===== src/rtl/vid_box_overlay_if.sv =====
`default_nettype none
// vid_box_overlay_if -- pixel stream bundle (data + hsync/vsync/VDE) between vid_io stages. Rev 1.0
interface vid_box_overlay_if #(
  parameter int DATA_WIDTH = 24
);
  logic [DATA_WIDTH-1:0] vid_data;
  logic                  vid_hsync;
  logic                  vid_vsync;
  logic                  vid_VDE;

  modport master (output vid_data, vid_hsync, vid_vsync, vid_VDE);
  modport slave  (input  vid_data, vid_hsync, vid_vsync, vid_VDE);
endinterface
`default_nettype wire


===== src/rtl/vid_box_overlay.sv =====
`default_nettype none
// vid_box_overlay -- draws a frame-shadowed, optionally blinking rectangle outline
// over a vid_io stream with a fixed one-cycle latency. Rev 1.0
module vid_box_overlay #(
  parameter int DATA_WIDTH   = 24,
  parameter int CW           = 12,
  parameter int BORDER       = 2,
  parameter int BLINK_FRAMES = 30
) (
  input  wire logic                  clk,
  input  wire logic                  rst,
  vid_box_overlay_if.slave           i_vid,
  vid_box_overlay_if.master          o_vid,
  input  wire logic [CW-1:0]         box_x0,
  input  wire logic [CW-1:0]         box_x1,
  input  wire logic [CW-1:0]         box_y0,
  input  wire logic [CW-1:0]         box_y1,
  input  wire logic [DATA_WIDTH-1:0] box_colour,
  input  wire logic                  box_en,
  input  wire logic                  blink_en,
  output logic [CW-1:0]              o_frame_cnt
);
  localparam int BW = (BLINK_FRAMES > 1) ? $clog2(BLINK_FRAMES) : 1;
  localparam logic [CW-1:0]        c_CNT_MAX    = '1;
  localparam logic [CW-1:0]        c_CNT_ONE    = CW'(1);
  localparam logic [BW-1:0]        c_BLINK_LAST = BW'(BLINK_FRAMES - 1);
  localparam logic [BW-1:0]        c_BLINK_ONE  = BW'(1);
  localparam logic signed [CW+1:0] c_BORDER     = (CW+2)'(BORDER);

  logic                  r_vsync_d, r_de_d;
  logic [CW-1:0]         r_x_cnt, r_y_cnt;
  logic [CW-1:0]         r_x0, r_x1, r_y0, r_y1;
  logic [DATA_WIDTH-1:0] r_colour;
  logic                  r_en, r_blink_en, r_visible;
  logic [BW-1:0]         r_blink_cnt;
  logic [CW-1:0]         r_frame_cnt;
  logic [DATA_WIDTH-1:0] r_data;
  logic                  r_hs, r_vs, r_de;

  logic                  w_vs_rise, w_de_fall;
  logic signed [CW+1:0]  w_x, w_y, w_x0, w_x1, w_y0, w_y1;
  logic                  w_outer, w_inner, w_draw;

  assign w_vs_rise = i_vid.vid_vsync & ~r_vsync_d;
  assign w_de_fall = ~i_vid.vid_VDE & r_de_d;

  // Two extra bits keep x1-BORDER from wrapping when the box hugs coordinate 0.
  assign w_x  = $signed({2'b00, r_x_cnt});
  assign w_y  = $signed({2'b00, r_y_cnt});
  assign w_x0 = $signed({2'b00, r_x0});
  assign w_x1 = $signed({2'b00, r_x1});
  assign w_y0 = $signed({2'b00, r_y0});
  assign w_y1 = $signed({2'b00, r_y1});

  assign w_outer = (w_x >= w_x0) && (w_x <= w_x1) && (w_y >= w_y0) && (w_y <= w_y1);
  assign w_inner = (w_x >= w_x0 + c_BORDER) && (w_x <= w_x1 - c_BORDER) &&
                   (w_y >= w_y0 + c_BORDER) && (w_y <= w_y1 - c_BORDER);
  assign w_draw  = i_vid.vid_VDE & r_en & r_visible & w_outer & ~w_inner;

  always_ff @(posedge clk or posedge rst) begin
    if (rst) begin
      r_vsync_d <= 1'b0;
      r_de_d    <= 1'b0;
      r_x_cnt   <= '0;
      r_y_cnt   <= '0;
    end else begin
      r_vsync_d <= i_vid.vid_vsync;
      r_de_d    <= i_vid.vid_VDE;
      if (!i_vid.vid_VDE)
        r_x_cnt <= '0;
      else if (r_x_cnt != c_CNT_MAX)
        r_x_cnt <= r_x_cnt + c_CNT_ONE;
      if (w_vs_rise)
        r_y_cnt <= '0;
      else if (w_de_fall && (r_y_cnt != c_CNT_MAX))
        r_y_cnt <= r_y_cnt + c_CNT_ONE;
    end
  end

  always_ff @(posedge clk or posedge rst) begin
    if (rst) begin
      r_x0       <= '0;
      r_x1       <= '0;
      r_y0       <= '0;
      r_y1       <= '0;
      r_colour   <= '0;
      r_en       <= 1'b0;
      r_blink_en <= 1'b0;
    end else if (w_vs_rise) begin
      r_x0       <= box_x0;
      r_x1       <= box_x1;
      r_y0       <= box_y0;
      r_y1       <= box_y1;
      r_colour   <= box_colour;
      r_en       <= box_en;
      r_blink_en <= blink_en;
    end
  end

  // Blink state advances on the shadowed enable so a frame never changes phase mid-way.
  always_ff @(posedge clk or posedge rst) begin
    if (rst) begin
      r_frame_cnt <= '0;
      r_blink_cnt <= '0;
      r_visible   <= 1'b1;
    end else begin
      if (w_vs_rise)
        r_frame_cnt <= r_frame_cnt + c_CNT_ONE;
      if (!r_blink_en) begin
        r_blink_cnt <= '0;
        r_visible   <= 1'b1;
      end else if (w_vs_rise) begin
        if (r_blink_cnt == c_BLINK_LAST) begin
          r_blink_cnt <= '0;
          r_visible   <= ~r_visible;
        end else begin
          r_blink_cnt <= r_blink_cnt + c_BLINK_ONE;
        end
      end
    end
  end

  always_ff @(posedge clk or posedge rst) begin
    if (rst) begin
      r_data <= '0;
      r_hs   <= 1'b0;
      r_vs   <= 1'b0;
      r_de   <= 1'b0;
    end else begin
      r_data <= w_draw ? r_colour : i_vid.vid_data;
      r_hs   <= i_vid.vid_hsync;
      r_vs   <= i_vid.vid_vsync;
      r_de   <= i_vid.vid_VDE;
    end
  end

  assign o_vid.vid_data  = r_data;
  assign o_vid.vid_hsync = r_hs;
  assign o_vid.vid_vsync = r_vs;
  assign o_vid.vid_VDE   = r_de;
  assign o_frame_cnt     = r_frame_cnt;
endmodule
`default_nettype wire


===== src/flat_wrapper.sv =====
// flat-port wrapper written by rule: the top's interface ports become plain ports
module vid_box_overlay_flat 
#(
  parameter int DATA_WIDTH   = 24,
  parameter int CW           = 12,
  parameter int BORDER       = 2,
  parameter int BLINK_FRAMES = 30
)
  (clk, rst, box_x0, box_x1, box_y0, box_y1, box_colour, box_en, blink_en, o_frame_cnt, i_vid_vid_data, i_vid_vid_hsync, i_vid_vid_vsync, i_vid_vid_VDE, o_vid_vid_data, o_vid_vid_hsync, o_vid_vid_vsync, o_vid_vid_VDE);
  vid_box_overlay_if #(.DATA_WIDTH(DATA_WIDTH)) i_vid_i ();
  vid_box_overlay_if #(.DATA_WIDTH(DATA_WIDTH)) o_vid_i ();
  input  wire logic clk;
  input  wire logic rst;
  input  wire logic [CW-1:0] box_x0;
  input  wire logic [CW-1:0] box_x1;
  input  wire logic [CW-1:0] box_y0;
  input  wire logic [CW-1:0] box_y1;
  input  wire logic [DATA_WIDTH-1:0] box_colour;
  input  wire logic box_en;
  input  wire logic blink_en;
  output logic [CW-1:0] o_frame_cnt;
  input wire logic [$bits(i_vid_i.vid_data)-1:0] i_vid_vid_data;
  input wire logic [$bits(i_vid_i.vid_hsync)-1:0] i_vid_vid_hsync;
  input wire logic [$bits(i_vid_i.vid_vsync)-1:0] i_vid_vid_vsync;
  input wire logic [$bits(i_vid_i.vid_VDE)-1:0] i_vid_vid_VDE;
  output wire logic [$bits(o_vid_i.vid_data)-1:0] o_vid_vid_data;
  output wire logic [$bits(o_vid_i.vid_hsync)-1:0] o_vid_vid_hsync;
  output wire logic [$bits(o_vid_i.vid_vsync)-1:0] o_vid_vid_vsync;
  output wire logic [$bits(o_vid_i.vid_VDE)-1:0] o_vid_vid_VDE;
  assign i_vid_i.vid_data = i_vid_vid_data;
  assign i_vid_i.vid_hsync = i_vid_vid_hsync;
  assign i_vid_i.vid_vsync = i_vid_vid_vsync;
  assign i_vid_i.vid_VDE = i_vid_vid_VDE;
  assign o_vid_vid_data = o_vid_i.vid_data;
  assign o_vid_vid_hsync = o_vid_i.vid_hsync;
  assign o_vid_vid_vsync = o_vid_i.vid_vsync;
  assign o_vid_vid_VDE = o_vid_i.vid_VDE;
  vid_box_overlay #(.DATA_WIDTH(DATA_WIDTH), .CW(CW), .BORDER(BORDER), .BLINK_FRAMES(BLINK_FRAMES)) u_core (.clk(clk), .rst(rst), .i_vid(i_vid_i), .o_vid(o_vid_i), .box_x0(box_x0), .box_x1(box_x1), .box_y0(box_y0), .box_y1(box_y1), .box_colour(box_colour), .box_en(box_en), .blink_en(blink_en), .o_frame_cnt(o_frame_cnt));
endmodule

===== config.mk =====
export PLATFORM = asap7
export DESIGN_NAME = vid_box_overlay_flat
export DESIGN_NICKNAME = d
export VERILOG_FILES = /design/src/rtl/vid_box_overlay_if.sv /design/src/rtl/vid_box_overlay.sv /design/src/flat_wrapper.sv
export SDC_FILE = /design/constraint.sdc
export NUM_CORES = 1
export LEC_CHECK = 0
export BUFFER_PORTS_ARGS = -buffer_cell BUFx2_ASAP7_75t_R
export CAP_MARGIN = 20
export CELL_PAD_IN_SITES_DETAIL_PLACEMENT = 0
export CELL_PAD_IN_SITES_GLOBAL_PLACEMENT = 1
export CORE_ASPECT_RATIO = 1.4
export CORE_MARGIN = 1.5
export CORE_UTILIZATION = 41
export CORNER = WC
export CTS_CLUSTER_SIZE = 25
export DETAILED_ROUTE_END_ITERATION = 8
export GPL_TIMING_DRIVEN = 0
export PLACE_DENSITY = 0.83
export SYNTH_ARGS = -nofsm -noshare
export SYNTH_HDL_FRONTEND = slang
export SYNTH_SLANG_ARGS = --single-unit

===== constraint.sdc =====
# times in ps, capacitances in fF
create_clock -name clk -period 1020 [get_ports clk]
set_clock_uncertainty 10 [all_clocks]
set_input_delay 0 -clock clk [delete_from_list [all_inputs] [get_ports clk]]
set_output_delay 0 -clock clk [all_outputs]
set_load 5 [all_outputs]

# Word-level counts from Yosys, hierarchy flattened
# Index checks and enable logic that the tools add are counted.
# classes
order_cmp	8
addsub	8
bitwise_logic	10
reduce_logical	9
muxes	11
n_eq_ne	6
# op_table
operator	count
two-way mux 12 bit	4
adder 12 x 1 -> 12 bit (second input constant)	3
greater-or-equal comparator 13 x 14 -> 1 bit	2
less-or-equal comparator 13 x 14 -> 1 bit	2
adder 12 x 2 -> 13 bit (second input constant)	2
subtractor 12 x 2 -> 13 bit (second input constant)	2
greater-or-equal comparator 12 bit	2
less-or-equal comparator 12 bit	2
two-way mux 24 bit	1
inequality test 12 bit (second input constant)	2
two-way mux 5 bit	3
logical AND 1 bit	7
bitwise AND 1 bit	6
adder 5 x 1 -> 5 bit (second input constant)	1
== test 5 bit (second input constant)	1
inequality test 2 bit (second input constant)	2
inverter 1 bit	4
two-way mux 1 bit	3
inequality test 2 x 1 -> 1 bit (second input constant)	1
AND reduction 2 bit	1
nonzero test 2 bit	1
# totals
wordCells	68
out_inout_bits	39
ff_bits	143

# Longest topological paths before layout
# Gate-level depths: netlist (run 1).
# logic_depth
ltp_word	8
ltp_mapped	12
depth_no_buf	9

# Worst setup path after synthesis (run 1)
# No wires, ideal clock.
# synth_timing
path_kind	register to register
start	register u_core.r_x0[3]
end	register u_core.r_data[10], in the netlist u_core.o_vid.vid_data[10]
setup_ps	33.8
t_arrival_ps	641.6
path_stages_with_launch	13
slack_ps	334.5
path_cell_list	DFFASRHQNx1 -> BUFx6f -> OR5x1 -> OR3x1 -> XOR2x2 -> AO32x1 -> OA222x2 -> AO21x1 -> AO32x1 -> BUFx6f -> OAI21x1 -> BUFx6f -> AO21x2
# synth_via
elab_chain_len	8
elab_cells_between_ends	13
# synth_lines
item	line_no	rtl
start, declared	vid_box_overlay.sv:32	logic [CW-1:0] r_x0, r_x1, r_y0, r_y1;
start signal, assigned	vid_box_overlay.sv:90	r_x0 <= box_x0;
adder 12 x 2 -> 13 bit	vid_box_overlay.sv:56	assign w_inner = (w_x >= w_x0 + c_BORDER) && (w_x <= w_x1 - c_BORDER) &&
greater-or-equal comparator 13 x 14 -> 1 bit	vid_box_overlay.sv:56	
logical AND 1 bit (2 in series)	vid_box_overlay.sv:56	
logical AND 1 bit	vid_box_overlay.sv:57	(w_y >= w_y0 + c_BORDER) && (w_y <= w_y1 - c_BORDER);
inverter 1 bit	vid_box_overlay.sv:58	assign w_draw = i_vid.vid_VDE & r_en & r_visible & w_outer & ~w_inner;
bitwise AND 1 bit (*)	vid_box_overlay.sv:58	
two-way mux 24 bit (*)	vid_box_overlay.sv:130	r_data <= w_draw ? r_colour : i_vid.vid_data;
end signal, assigned	vid_box_overlay.sv:130	
end, declared	vid_box_overlay.sv:37	logic [DATA_WIDTH-1:0] r_data;
# Every way passes the cells marked *; elsewhere a longest branch is shown, timed or not.
# A chain may end at the register's enable or synchronous reset.

# Final worst setup path (run 1)
# layout_timing
start	register u_core.r_y1[2]
end	register u_core.r_data[20], in the netlist u_core.o_vid.vid_data[20]
# layout_via
elab_chain_len	6
elab_cells_between_ends	9
# layout_lines
item	line_no	rtl
start, declared	vid_box_overlay.sv:32	
start signal, assigned	vid_box_overlay.sv:93	r_y1 <= box_y1;
subtractor 12 x 2 -> 13 bit	vid_box_overlay.sv:57	
less-or-equal comparator 13 x 14 -> 1 bit	vid_box_overlay.sv:57	
logical AND 1 bit	vid_box_overlay.sv:57	
inverter 1 bit	vid_box_overlay.sv:58	
bitwise AND 1 bit (*)	vid_box_overlay.sv:58	
two-way mux 24 bit (*)	vid_box_overlay.sv:130	
# Marks and branches as above.

==> results.toml, run 1 <==
[detailed_routing]
routed_wl_mm = 3.47
vias = 11700
wl_m3_mm = 1.90
drc = 0
vias_per_cell = 6.39
drt_iter0_drc = 221
wl_m2_mm = 1.23
avgRoutedWirePerCell_um = 1.89
antenna_left = 0
route.m4.wl_um = 266
drt_first_pass_iters = 4

[global_routing]
grt_use_total_pct = 8.98
grt_pass1_wl_mm = 5.38
grt_start_max_net_pins = 34
grt-ovfl-total = 0
grt_pass1_vias = 10900

[yosys]
synthFlopType = "DFFASRHQNx1"
yosysUniqueCellTypes = 39
yosysSeqAreaShare_pct = 39.3
ys_async_sr_fraction_pct = 100
syn-cell-area_um2 = 138
yosys_warnings = 1
synthCells = 994
yosys_register_bits = 143
syn_area_per_cell_um2 = 0.139

[clocking]
cts_hold_buf = 296
cts_tree = "done"
cts_root_buf = "BUFx8"
cts_sinks = 143
cts_buffers = 17
path_clk_slew_ps = 19
clk_latency_ps = 115
cts_buffer_depth = 2
post-cts-setup-buffers = 0
htreeDepth = 4
cts_resized = 0

[setup_path]
cpPeakStageDelay_ps = 79
cp_top_family = "compound AO/OA/AOI/OAI gates"
cp_num_buf_inv = 4
cp.arrival_ps = 857
start_kind = "flop"
crit_top_cell = "BUFx2"
critPathMaxFanout = 10
critPathKind = "reg -> reg"
critPathCaptureType = "flop"
cpMaxStageDelayCell = "DFFASRHQNx1"
crit_chain = "BUFx2 -> AND4x1 -> BUFx2 -> XNOR2x2 -> NAND2x1 -> AND3x1 -> AND5x1 -> AOI21x1 -> AO221x1 -> OAI21x1 -> BUFx6f -> AO21x2 -> BUFx2"
crit_start = "u_core.r_y1[2]"
cp.required_ps = 1090
r2r-start = "u_core.r_y1[2]"

[outcome]
status = "finished, final reports clean"

[placed_design]
gp_congestion = 0.547
io_buffers = 141
dpl_worst_slack_ps = 268
placed_cell_area_um2 = 160
dp_hpwl_mm = 2.50

[sta]
finalSetupViolCount = 0
post-route-period-util_pct = 77.2
final.setup.tns_ps = 0
slew_headroom_pct = 40.8
hold_viol = 0
whs_ps = 6.68
fmax_mhz = 1270
rsz0062_at_grt = "false"
worst_pin_slew_ps = 189
drv_slew = 0
setup_ws_ps = 233
layout_min_cycle_time_ps = 787

[die]
start_util_pct = 41.8
die_w_um = 18.5
core_area_um2 = 329
num_rows = 79
fp.dieH_um = 24.7
pin_count = 142
dieArea_um2 = 457

[flow_run]
max_cap_violations = 0

[finish]
num_antenna_cells = 0
finalNetCount = 1763
final_area_um2 = 194
nFillCells = 1704
multiInputGateArea_um2 = 72.6
layout_common_cells = "BUFx2 (565), DFFASRHQNx1 (143), TIEHIx1 (143)"
final_common_cell = "BUFx2"
syn_to_final_growth_pct = 40.5
regArea_um2 = 54.2
drive_above_1_share_pct = 58.2

[hold_path]
hold_path.class = "in -> reg"
min-delay-start = "i_vid_vid_hsync"

[power_and_ir_drop]
pwr_density_cell_mw_per_mm2 = 2190
vdd_drop_max_v = 0.00114
p_leak_nw = 2150
==> power breakdown <==
| part | total [mW] | internal, mW | switching [mW] |
|---|---|---|---|
| logic | 0.129 | 0.0675 | 0.0603 |
| registers | 0.132 | 0.122 | 0.0101 |
| clock network | 0.163 | 0.101 | 0.0624 |
==> state kept, by name, summed over array words and instances (netlist names) <==
name,cells
u_core.o_frame_cnt,12
u_core.o_vid.vid_data,24
u_core.o_vid.vid_hsync,1
u_core.r_blink_cnt,5
u_core.r_blink_en,1
u_core.r_colour,24
u_core.r_de_d,1
u_core.r_en,1
u_core.r_visible,1
u_core.r_vsync_d,1
u_core.r_x0,12
u_core.r_x1,12
u_core.r_x_cnt,12
u_core.r_y0,12
u_core.r_y1,12
u_core.r_y_cnt,12
==> cells by family (layout without fill, tap and decap cells) <==
group / count (synthesis) / after routing / share of synthesized area [%]
AO/OA/AOI/OAI: 289 / 289 / 24.4
adder cells (fa/ha/maj): 12 / 12 / 1.14
buffers and inverters: 193 / 730 / 7.99
XOR/XNOR: 70 / 70 / 8.16
AND/OR/NAND/NOR: 286 / 286 / 19.0
flip-flops: 143 / 143 / 39.3
other: 1 / 143 / 0.0317
==> metal layers <==
layer	track usage [%]	up-vias	share of wire (%)
M7	0	-	0
M6	0	0	0
M5	1.83	0	2.1
M4	2.23	61	7.7
M3	20.8	568	55
M2	18.3	6465	35
M1	-	4598	-
==> cell type report <==
| type | instances | area share, % |
|---|---|---|
| clock inverter | 10 | 0.595 |
| buffer | 71 | 2.93 |
| timing repair buffer | 505 | 19.5 |
| tap | 158 | 2.38 |
| clock buffer | 22 | 3.07 |
| tie | 143 | 3.23 |
| multi-input combinational | 657 | 37.5 |
| inverter | 122 | 2.78 |
| sequential | 143 | 28.0 |
==> cell usage after synthesis, drive strengths merged, types with 12 or more instances <==
master,count,area [um^2]
AO21,49,4.58
OR4,17,1.74
XNOR2,54,8.68
OAI21,25,2.92
NAND2,55,4.81
BUF,71,5.67
OR2,68,5.95
OA21,92,9.39
AND2,37,3.24
AND3,31,2.71
AO22,19,2.49
MAJ,12,1.57
XOR2,16,2.57
DFFASRHQN,143,54.2
INV,122,5.34
NOR2,16,1.40
OR3,35,3.06
OA211,50,5.83
==> stage by stage <==
step / cells / utilization [%] / power (mW)
3_3_place_gp: 1435 / 48.2 / 0.242
2_1_floorplan: 1136 / - / 0.222
5_1_grt: 1831 / 58.8 / 0.438
4_1_cts: 1767 / 57.3 / 0.422
3_5_place_dp: 1439 / 48.6 / 0.243
6_report: 1831 / 58.8 / 0.425
==> worst paths after layout <==
check	to	cells past startpoint	slack [ps]
worst max-delay path	u_core.o_vid.vid_data[20]	13	233
worst min-delay path	u_core.o_vid.vid_hsync	6	7
worst max register to register	u_core.o_vid.vid_data[20]	13	233
worst min register to register	u_core.r_blink_cnt[0]	2	83
max in group asynchronous	u_core.r_visible	8	860
min in group asynchronous	u_core.o_frame_cnt[2]	7	23
==> worst min-delay path: cells and delay by family <==
family | cells | cell delay [ps]
buf+inv | 6 | 153
(Power assumes the default switching activity.)
==> run 2, diff against run 1 <==
- clock period: 1020 -> 810 ps (I/O delays scaled with it)
==> run 2 against run 1 <==
Wire length grew 0.12%. Die area is the same. Highest routed layer unchanged. Total power grew 28%. Clock power grew 32%. Cell count shrank 0.11%. First-iteration DRC count shrank 1.8%. Sequential share of layout area shrank 0.10 points. Global-route usage shrank 0.072 points. Combinational power grew 26%. Worst setup slack lost 200 ps.
==> results.toml, run 2 (synthesis gave the netlist of run 1 again) <==
[outcome]
status = "finished, final reports clean"

[detailed_routing]
routed_wl_mm = 3.47
vias_per_cell = 6.31
drt_iter0_drc = 217
vias = 11500
drt_first_pass_iters = 4
antenna_left = 0
drc = 0
avgRoutedWirePerCell_um = 1.90

[power_and_ir_drop]
seq_power_share_pct = 30.6
pwr_density_cell_mw_per_mm2 = 2790
p_leak_nw = 2150
p_sw_uw = 173
p_comb_share_pct = 29.9
power_uw = 543
p_clk_share_pct = 39.5
vdd_drop_max_v = 0.00170
swShare_pct = 31.8
p_int_uw = 368

[finish]
syn_to_final_growth_pct = 41.0
drive_above_1_share_pct = 58.1
nFillCells = 1676
layout_common_cells = "BUFx2 (561), DFFASRHQNx1 (143), TIEHIx1 (143)"
finish.utilization_pct = 59.0
finalNetCount = 1761
num_antenna_cells = 0
final_area_um2 = 194
finalNonFillerCells = 1829
final_common_cell = "BUFx2"

[placed_design]
dp_hpwl_mm = 2.46
dpl_worst_slack_ps = 60.7
placed_cell_area_um2 = 160
dp.cells = 1437
gp_congestion = 0.551
io_buffers = 141

[setup_path]
crit_top_cell = "BUFx6f"
critPathCaptureType = "flop"
cpPeakStageDelay_ps = 98
start_kind = "flop"
critPathKind = "reg -> reg"
crit_chain = "BUFx6f -> OR5x1 -> OR3x1 -> XOR2x2 -> AO32x1 -> OA222x2 -> AO21x1 -> AO32x1 -> BUFx6f -> OAI21x1 -> BUFx6f -> AO21x2 -> BUFx2"
critPathMaxFanout = 10
cpMaxStageDelayCell = "OR5x1"
cp.required_ps = 878
cp.arrival_ps = 846
cp_num_buf_inv = 4
cp_top_family = "compound AO/OA/AOI/OAI gates"

[die]
pin_count = 142
num_rows = 79
fp.dieH_um = 24.7
die_w_um = 18.5
dieArea_um2 = 457
start_util_pct = 41.8
core_area_um2 = 329

[sta]
whs_ps = 6.48
finalSetupViolCount = 0
final.setup.tns_ps = 0
rsz0062_at_grt = "false"
setup_ws_ps = 32.3
layout_min_cycle_time_ps = 778
worst_pin_slew_ps = 131
drv_slew = 0
post-route-period-util_pct = 96.0
hold_viol = 0
slew_headroom_pct = 59.1
fmax_mhz = 1290

[global_routing]
grt_use_total_pct = 8.91
grt_pass1_wl_mm = 5.33
grt_pass1_vias = 10700
grt-ovfl-total = 0
grt_start_max_net_pins = 52

[clocking]
cts_buffer_depth = 2
cts_root_buf = "BUFx8"
path_clk_slew_ps = 23
cts_tree = "done"
cts_buffers = 17
htreeDepth = 4
cts_sinks = 143
post-cts-setup-buffers = 0
clk_latency_ps = 118

[flow_run]
max_cap_violations = 0

[hold_path]
hold_path.class = "in -> reg"
## run 2: cell count changes in the layout (fill, tap and decap cells not counted), moves of 2 or more
cell          before  now
BUFx16f           20   16
INVx3              2    0
INVx4              5    1
BUFx24             0    2
INVx8              0    2
BUFx2            565  561
CKINVDCx5p33       1    3
INVx5              1    4
## run 2: per-layer routing
layer / track usage, % / routed length [um] / up-vias
M7: 0 / 0 / -
M6: 0 / 0 / 0
M5: 1.84 / 73 / 0
M4: 2.02 / 245 / 62
M3: 20.5 / 1930 / 514
M2: 18.5 / 1220 / 6366
M1: - / - / 4594
## run 2: final cells by class
class | count | area (um^2) | share of cell area [%]
buffer | 71 | 5.67 | 2.92
clock buffer | 20 | 5.89 | 3.03
clock inverter | 12 | 2.22 | 1.14
inverter | 122 | 5.41 | 2.78
multi-input combinational | 657 | 72.6 | 37.3
sequential | 143 | 54.2 | 27.9
tap | 158 | 4.61 | 2.37
tie | 143 | 6.25 | 3.22
timing repair buffer | 503 | 37.5 | 19.3
## run 2: worst register-to-register path, stage by stage (launching register included)
cell and delay [ps]:
DFFASRHQNx1 92, BUFx6f 39, OR5x1 100, OR3x1 63, XOR2x2 46, AO32x1 50
OA222x2 47, AO21x1 34, AO32x1 54, BUFx6f 36, OAI21x1 55, BUFx6f 52
AO21x2 34, BUFx2 25
## run 2: path summary, 6_finish.rpt
check / cells after the start / slack (ps) / startpoint / end
setup reg to reg: 13 / 32 / u_core.r_x0[3] / u_core.o_vid.vid_data[7]
hold / removal: 5 / 6 / i_vid_vid_VDE / u_core.r_de_d
setup / recovery: 13 / 32 / u_core.r_x0[3] / u_core.o_vid.vid_data[7]
max in group asynchronous: 8 / 651 / rst / u_core.r_y1[3]
min in group asynchronous: 7 / 21 / rst / u_core.r_vsync_d
hold reg to reg: 2 / 86 / u_core.r_blink_en / u_core.r_blink_cnt[0]
## run 2: repair_timing
action | in CTS | in global routing
hold buffers | 296 | 64
endpoints found under the setup margin | 0 | 8
endpoints found under the hold margin | 215 | 53
## run 2: power groups by stage
stage / Combinational, mW / Sequential, mW / Clock [mW]
3_5_place_dp: 0.137 / 0.169 / 0
4_1_cts: 0.158 / 0.166 / 0.217
2_1_floorplan: 0.112 / 0.167 / 0
3_3_place_gp: 0.135 / 0.169 / 0
5_1_grt: 0.170 / 0.168 / 0.222
6_report: 0.162 / 0.166 / 0.215
